**src/rtl/branch_target_predictor.sv**
```systemverilog
// rtl/branch_target_predictor.sv - direct-mapped BTB with valid bits, direction counters and flush
module branch_target_predictor #(
    parameter int ENTRIES  = 32,
    parameter int CNT_BITS = 2
) (
    input  logic        clk,
    input  logic        reset,
    input  logic [31:0] current_pc,
    output logic        btb_hit,
    output logic        pred_taken,
    output logic [31:0] pred_target,
    output logic [31:0] next_pc,
    input  logic        update_valid,
    input  logic [31:0] update_pc,
    input  logic        update_taken,
    input  logic [31:0] update_target,
    input  logic        flush
);

    localparam int IDX_BITS = $clog2(ENTRIES);
    localparam int TAG_BITS = 32 - IDX_BITS - 2;
    localparam logic [CNT_BITS-1:0] CNT_MAX  = {CNT_BITS{1'b1}};
    localparam logic [CNT_BITS-1:0] CNT_WEAK = CNT_MAX ^ (CNT_MAX >> 1);

    logic [ENTRIES-1:0]  valid_q;
    logic [TAG_BITS-1:0] tag_q    [ENTRIES];
    logic [31:0]         target_q [ENTRIES];
    logic [CNT_BITS-1:0] cnt_q    [ENTRIES];

    logic [IDX_BITS-1:0] lk_idx;
    logic [TAG_BITS-1:0] lk_tag;
    logic [IDX_BITS-1:0] up_idx;
    logic [TAG_BITS-1:0] up_tag;
    logic                up_hit;

    assign lk_idx = current_pc[IDX_BITS+1:2];
    assign lk_tag = current_pc[31:IDX_BITS+2];
    assign up_idx = update_pc[IDX_BITS+1:2];
    assign up_tag = update_pc[31:IDX_BITS+2];
    assign up_hit = valid_q[up_idx] && (tag_q[up_idx] == up_tag);

    // Zero-latency lookup; reads stored state only, so a same-cycle update is not bypassed
    always_comb begin
        btb_hit     = valid_q[lk_idx] && (tag_q[lk_idx] == lk_tag);
        pred_target = btb_hit ? target_q[lk_idx] : 32'd0;
        pred_taken  = btb_hit && cnt_q[lk_idx][CNT_BITS-1];
        next_pc     = pred_taken ? pred_target : current_pc + 32'd4;
    end

    // Table state: reset clears everything, flush beats update, update trains or allocates
    always_ff @(posedge clk or posedge reset) begin
        if (reset) begin
            valid_q <= '0;
            for (int i = 0; i < ENTRIES; i++) begin
                tag_q[i]    <= '0;
                target_q[i] <= '0;
                cnt_q[i]    <= '0;
            end
        end else if (flush) begin
            valid_q <= '0;
        end else if (update_valid) begin
            if (up_hit) begin
                if (update_taken) begin
                    target_q[up_idx] <= update_target;
                    if (cnt_q[up_idx] != CNT_MAX)
                        cnt_q[up_idx] <= cnt_q[up_idx] + 1'b1;
                end else if (cnt_q[up_idx] != '0) begin
                    cnt_q[up_idx] <= cnt_q[up_idx] - 1'b1;
                end
            end else if (update_taken) begin
                // Only taken branches allocate; a not-taken miss leaves the victim alone
                valid_q[up_idx]  <= 1'b1;
                tag_q[up_idx]    <= up_tag;
                target_q[up_idx] <= update_target;
                cnt_q[up_idx]    <= CNT_WEAK;
            end
        end
    end

endmodule

```
**config.mk**
```make
export PLATFORM = asap7
export DESIGN_NAME = branch_target_predictor
export DESIGN_NICKNAME = d
export VERILOG_FILES = /design/src/rtl/branch_target_predictor.sv
export SDC_FILE = /design/constraint.sdc
export NUM_CORES = 2
export LEC_CHECK = 0
export ABC_CLOCK_PERIOD_IN_PS = 12750
export CAP_MARGIN = 20
export CORE_MARGIN = 1.5
export CORE_UTILIZATION = 55
export CORNER = WC
export DETAILED_ROUTE_END_ITERATION = 8
export DONT_BUFFER_PORTS = 1
export PLACE_DENSITY = 0.73
export SYNTH_ARGS = -nofsm -noshare
export SYNTH_HDL_FRONTEND = slang
export SYNTH_SLANG_ARGS = --single-unit
```
**constraint.sdc**
```tcl
# times in ps, capacitances in fF
create_clock -name clk -period 12750 [get_ports clk]
set_input_delay 637.5 -clock clk [delete_from_list [all_inputs] [get_ports clk]]
set_output_delay 637.5 -clock clk [all_outputs]
set_load 1 [all_outputs]
```
Word level (Yosys, flattened, before mapping):

Cells that the tools add are included.
W data, S select, Z words.

* bits in registers: 1920
* bits in latches: 0
* memory bits (writable): 0
* bits in read-only memories: 0
* bits of input ports: 101
* output and inout bits: 66
* word-level logic and storage cells: 175
* memories: 0

* add/sub/neg operators: 3
* multiply operators: 0
* div/mod/pow operators: 0
* $lt $le $gt $ge: 6
* eq/ne operators: 5
* shifts and indexed selects: 0
* mux-type cells: 42
* bitwise gates (word level): 8
* reductions and logical operators: 14

Operator list (number)
* $bwmux W1024: 1
* $bwmux W800: 1
* $mux W64: 5
* $mux W32: 9
* $bmux W25 S5: 2
* $bmux W32 S5: 1
* $demux W32 S5: 1
* $bwmux W64: 2
* $demux W25 S5: 1
* $mux W25: 5
* $or A32 B32 Y32: 2
* $eq A25 B25 Y1: 2
* $add A32 B3 Y32 const B: 1
* $and A32 B32 Y32: 1
* $not A32 Y32: 1
* $bmux W2 S5: 2
* $ge A6 B6 Y1 const B: 2
* $lt A5 B6 Y1 const B: 2
* $not A5 Y6: 2
* $bmux W1 S5: 2
* $demux W2 S5: 1
* $mux W2: 5
* $reduce_bool A2 Y1: 5
* $lt A6 B1 Y1 const B: 1
* 12 further kinds: 21

Logic depth before layout (Yosys ltp):

* depth in word-level cells: 9
* gate-level depth with buffers: 18
* gate-level depth less buffers: 11

Worst setup path after synthesis:

No wires, ideal clock.

* kind: input to output
* from: input port current_pc[2]
* to: output port next_pc[30]
* arrival time: 1368.2 ps
* required time: 12112.5 ps
* path slack: 10744.3 ps
* stages on the path: 16
* path buffers: 10
* cells stage by stage: BUFx3 > BUFx2 > BUFx3 > BUFx3 > BUFx2 > BUFx2 > BUFx2 > BUFx2 > BUFx2 > BUFx2 > NAND2x1 > OA211x2 > OA211x2 > AO21x1 > OA21x2 > AO21x1

* longest elaborated chain between the ends: 8
* elaborated cells on any way between the ends: 18
* those cells by class: 1 x add/sub; 1 x eq/ne; 13 x mux; 1 x bitwise; 2 x reduce/logical

Ends and longest elaborated chain
* from (decl): line 8 `input logic [31:0] current_pc,`
* $not A5 Y6 (not written as such): line 44, 45, 46
* $bmux W25 S5: line 44 `btb_hit = valid_q[lk_idx] && (tag_q[lk_idx] == lk_tag);`
* $mux W25 (not written as such) (2 in a row): line 44
* $eq A25 B25 Y1: line 44
* $logic_and A1 B1 Y1: line 44
* $mux W32 / $logic_and A1 B1 Y1 (equally long branches): line 45, 46
* $mux W32 *: line 47 `next_pc = pred_taken ? pred_target : current_pc + 32'd4;`
* to (decl): line 12 `output logic [31:0] next_pc,`

Mark *: on every way between the ends. The rest lies on a longest branch, timed or not. The select of a mux whose other input is x is not followed.

==> impl_metrics.env <==
export IMPL_synth_top_cell_area_share_pct=44.20
export IMPL_tritoncts="done"
export IMPL_power_share_of_the_combinational_group_pct=20.4
export IMPL_p_sw_share_pct=25.36
export IMPL_asyncSetResetFlopFracSynth_pct=100.0
export IMPL_class_of_the_most_critical_setup_path="input pin to output pin"
export IMPL_synth_main_ff_cell="DFFASRHQNx1"
export IMPL_flip_flop_and_latch_area_um2=727.8
export IMPL_max_freq_mhz=366.8
export IMPL_critical_path_peak_fanout=98
export IMPL_vdd_ir_drop_max_uv=154.1
export IMPL_globalRouteOverflowTotal=0
export IMPL_ys_seq_area_share_pct=44.20
export IMPL_critical_path_cell_chain="BUFx24 -> INVx6 -> BUFx5 -> BUFx5 -> BUFx5 -> AO21x1 -> AOI221x1 -> AOI22x1 -> NAND2x1 -> AO33x2 -> OR2x2 -> OR5x1 -> OR4x1 -> BUFx2 -> OR2x2 -> AO22x1"
export IMPL_clock_path_buffers=4
export IMPL_post_route_util_pct=58.64
export IMPL_maxCapViolations=0
export IMPL_tritoncts_num_sinks=1920
export IMPL_htree_num_levels=3
export IMPL_syn_to_layout_area_delta_pct=6.244
export IMPL_cts_clk_slew_worst_paths_ps=22
export IMPL_slowest_stage="BUFx5"
export IMPL_antenna_cells_inserted=0
export IMPL_num_fill_cells=14930
export IMPL_gr_max_usage_layer="M2"
export IMPL_total_leakage_power_nw=18730
export IMPL_p_sw_w=0.00009203
export IMPL_grt_total_usage_pct=16.37
export IMPL_status="finished, violations left"
export IMPL_critPathCaptureType="output pin"
export IMPL_multi_input_area_um2=811.5
export IMPL_min_period_ps=2726
export IMPL_post_layout_total_power_w=0.0003630
export IMPL_min_path_type="flop to flop"
export IMPL_worst_ep_arrival_time_ps=2089
export IMPL_critPathRequiredTime_ps=12113
export IMPL_setup_viol_count_final=0
export IMPL_cts_setup_buffers=0
export IMPL_dieHeight_um=57.72
export IMPL_initial_utilization_pct=55.19
export IMPL_max_slew_worst_pin_slew_ps=590.5
export IMPL_worstSetupStartpointType="input pin"
export IMPL_design_final_nets=12980
export IMPL_hold_viol=0
export IMPL_wl_m3_mm=23.10
export IMPL_tns_ps=0
export IMPL_global_route_usage_m2_pct=36.81
export IMPL_dr_pass1_iters=6
export IMPL_post_synth_instance_area_um2=1647
export IMPL_critPathTopFamily="buffers and inverters"
export IMPL_grt_util_m3_pct=33.80
export IMPL_post_route_cell_area_um2=1750
export IMPL_wl_m2_mm=13.81
export IMPL_first_iter_violations=3249
export IMPL_num_rows=202
export IMPL_slew_headroom_pct=-84.54
export IMPL_drc_errors=0
export IMPL_failing_checks="slew limit"
export IMPL_synthesis_instances=11790
export IMPL_antenna_left=0
export IMPL_wl_m4_mm=8.269
export IMPL_synth_area_top_cells="DFFASRHQNx1 44%, NAND2x1 14%, OA21x2 12%, BUFx2 5.0%, OA211x2 3.6%"
export IMPL_avg_vias_per_cell=8.964
export IMPL_first_global_vias=104600
export IMPL_grt_first_pass_wirelength_mm=67.19
export IMPL_synth_cell_type_count=46
export IMPL_crit_buf_inv=6
export IMPL_die_area_um2=3331
export IMPL_routed_via_count=121700
export IMPL_post_cts_resized=0
export IMPL_tritoncts_num_buffers=114
export IMPL_worstSkewPairLatency_ps=183
export IMPL_average_size_of_a_mapped_cell_um2=0.1396
export IMPL_finalClockSkew_ps=27.69
export IMPL_io_pins=167
export IMPL_ctsRootBufferMaster="BUFx16f"
export IMPL_yosys_warning_count=1
export IMPL_post_dp_hpwl_mm=27.00
export IMPL_clockPowerShare_pct=36.4
export IMPL_final_max_slew_viol_count=111
export IMPL_crit_path_max_incr_delay_ps=148
export IMPL_globalRoutem4Util_pct=5.820
export IMPL_drive_above_1_share_pct=30.26
export IMPL_finalCritPeriodShare_pct=21.38
export IMPL_seq_power_share_pct=43.2
export IMPL_route_detailed_wl_per_inst_um=3.467
export IMPL_post_cts_hold_buffer_count=0
export IMPL_yosysTopAreaCell="DFFASRHQNx1"
export IMPL_place_congestion=0.6061
export IMPL_crit_path_frequent_cell="BUFx5"
export IMPL_placement_io_buffers=0
export IMPL_power_per_cell_area_nw_per_um2=207.5
export IMPL_synth_ff_latch_count=1920
export IMPL_grt_setup_unrepaired="no"
export IMPL_place_area_um2=1688
export IMPL_die_width_um=57.72
export IMPL_internal_power_w=0.0002522
export IMPL_drt_wl_total_mm=47.06
export IMPL_maximum_number_of_pins_on_one_net_before_global_route_repair=154
export IMPL_placeable_core_region_um2=2983
-- power by group through the flow --
stage | clock network [W] | logic [W] | registers [W]
final | 0.000132 | 0.0000741 | 0.000157
after global routing | 0.000136 | 0.0000765 | 0.000157
after CTS | 0.000132 | 0.0000730 | 0.000157
after detailed placement | 0 | 0.0000726 | 0.000159
after global placement | 0 | 0.0000720 | 0.000159
after floorplan | 0 | 0.0000697 | 0.000183
-- synthesized netlist by cell type, drive strengths merged, types with 6 or more instances --
master	instances
NAND2	2677
OA21	2014
DFFASRHQN	1920
BUF	1183
AO21	683
AND2	620
OA211	513
INV	458
OAI21	395
OR3	252
OR2	205
AO32	182
AND3	108
AO22	102
NOR2	87
OR4	53
AO221	36
AND4	32
OA31	32
OAI22	31
AO31	30
AOI22	27
OR5	23
XNOR2	23
AOI21	20
AOI221	18
XOR2	18
NOR3	15
AO33	7
AOI211	6
-- stage by stage --
stage	setup slack (ps)	hold slack (ps)	cells
6_report	10024	83.08	13570
2_1_floorplan	2599	79.68	13710
3_3_place_gp	10130	82.38	13360
4_1_cts	10110	82.91	13570
5_1_grt	10046	85.46	13570
3_5_place_dp	10117	82.93	13360
-- registers in the layout, summed over array words and instances, names as in the netlist --
| register | count |
|---|---|
| target_q | 1024 |
| tag_q | 800 |
| cnt_q | 64 |
| valid_q | 32 |
-- per-layer routing --
layer / vias up / share of wire [%]
M7: - / 0.015
M6: 4 / 0.072
M5: 34 / 3.9
M4: 967 / 18
M3: 11470 / 49
M2: 69130 / 29
M1: 40070 / -
-- cells by family after synthesis --
kind of cell    share of synthesized area, %
compound gates                         26.96
xor+xnor                              0.3993
fa+ha+maj                            0.01240
buf+inv                                6.518
other cells                         0.002656
simple gates                           21.91
flops                                  44.20
-- path summary, 6_finish.rpt --
path / cells past startpoint / end / slack, ps / from
max in group asynchronous: 6 / tag_q[51] / 11403 / reset
min: 1 / cnt_q[18] / 83 / cnt_q[18]
max: 16 / next_pc[25] / 10024 / current_pc[2]
max reg2reg: 12 / tag_q[540] / 11693 / tag_q[530]
min in group asynchronous: 1 / target_q[767] / 455 / reset
min reg2reg: 1 / cnt_q[18] / 83 / cnt_q[18]
-- cell usage in the layout (no fill, tap or decap), drive strengths merged, types with 15 or more instances in the layout --
master,count
XNOR2,23
OR4,53
OR2,205
AOI21,20
TIEHI,1920
NOR3,15
XOR2,18
OR5,23
INV,503
AOI22,27
AOI221,18
NOR2,87
OAI22,31
AO32,182
BUF,388
OAI21,395
AND3,108
AND2,620
AO22,102
AO221,36
NAND2,2677
OA21,2014
OA211,513
AO21,683
DFFASRHQN,1920
OR3,252
OA31,32
AND4,32
AO31,30
-- worst reg2reg max path: stages (launching register included) --
cell,delay [ps]
DFFASRHQNx1,106
NOR2x1,30
AO21x1,37
AO32x1,53
OR5x1,81
OR3x1,62
AOI211x1,54
AND5x1,76
AND4x1,45
BUFx2,82
OR2x2,174
BUFx5,121
OA21x2,99
-- area by class of cell --
cell class	instances	area share, %
Clock inverter	47	0.2717
Clock buffer	160	3.212
Timing Repair Buffer	228	1.546
Tie cell	1920	4.800
Inverter	458	1.172
Multi-Input combinational cell	8232	46.38
Tap cell	608	1.013
Sequential cell	1920	41.60
Power figures use the tool's default switching activity.
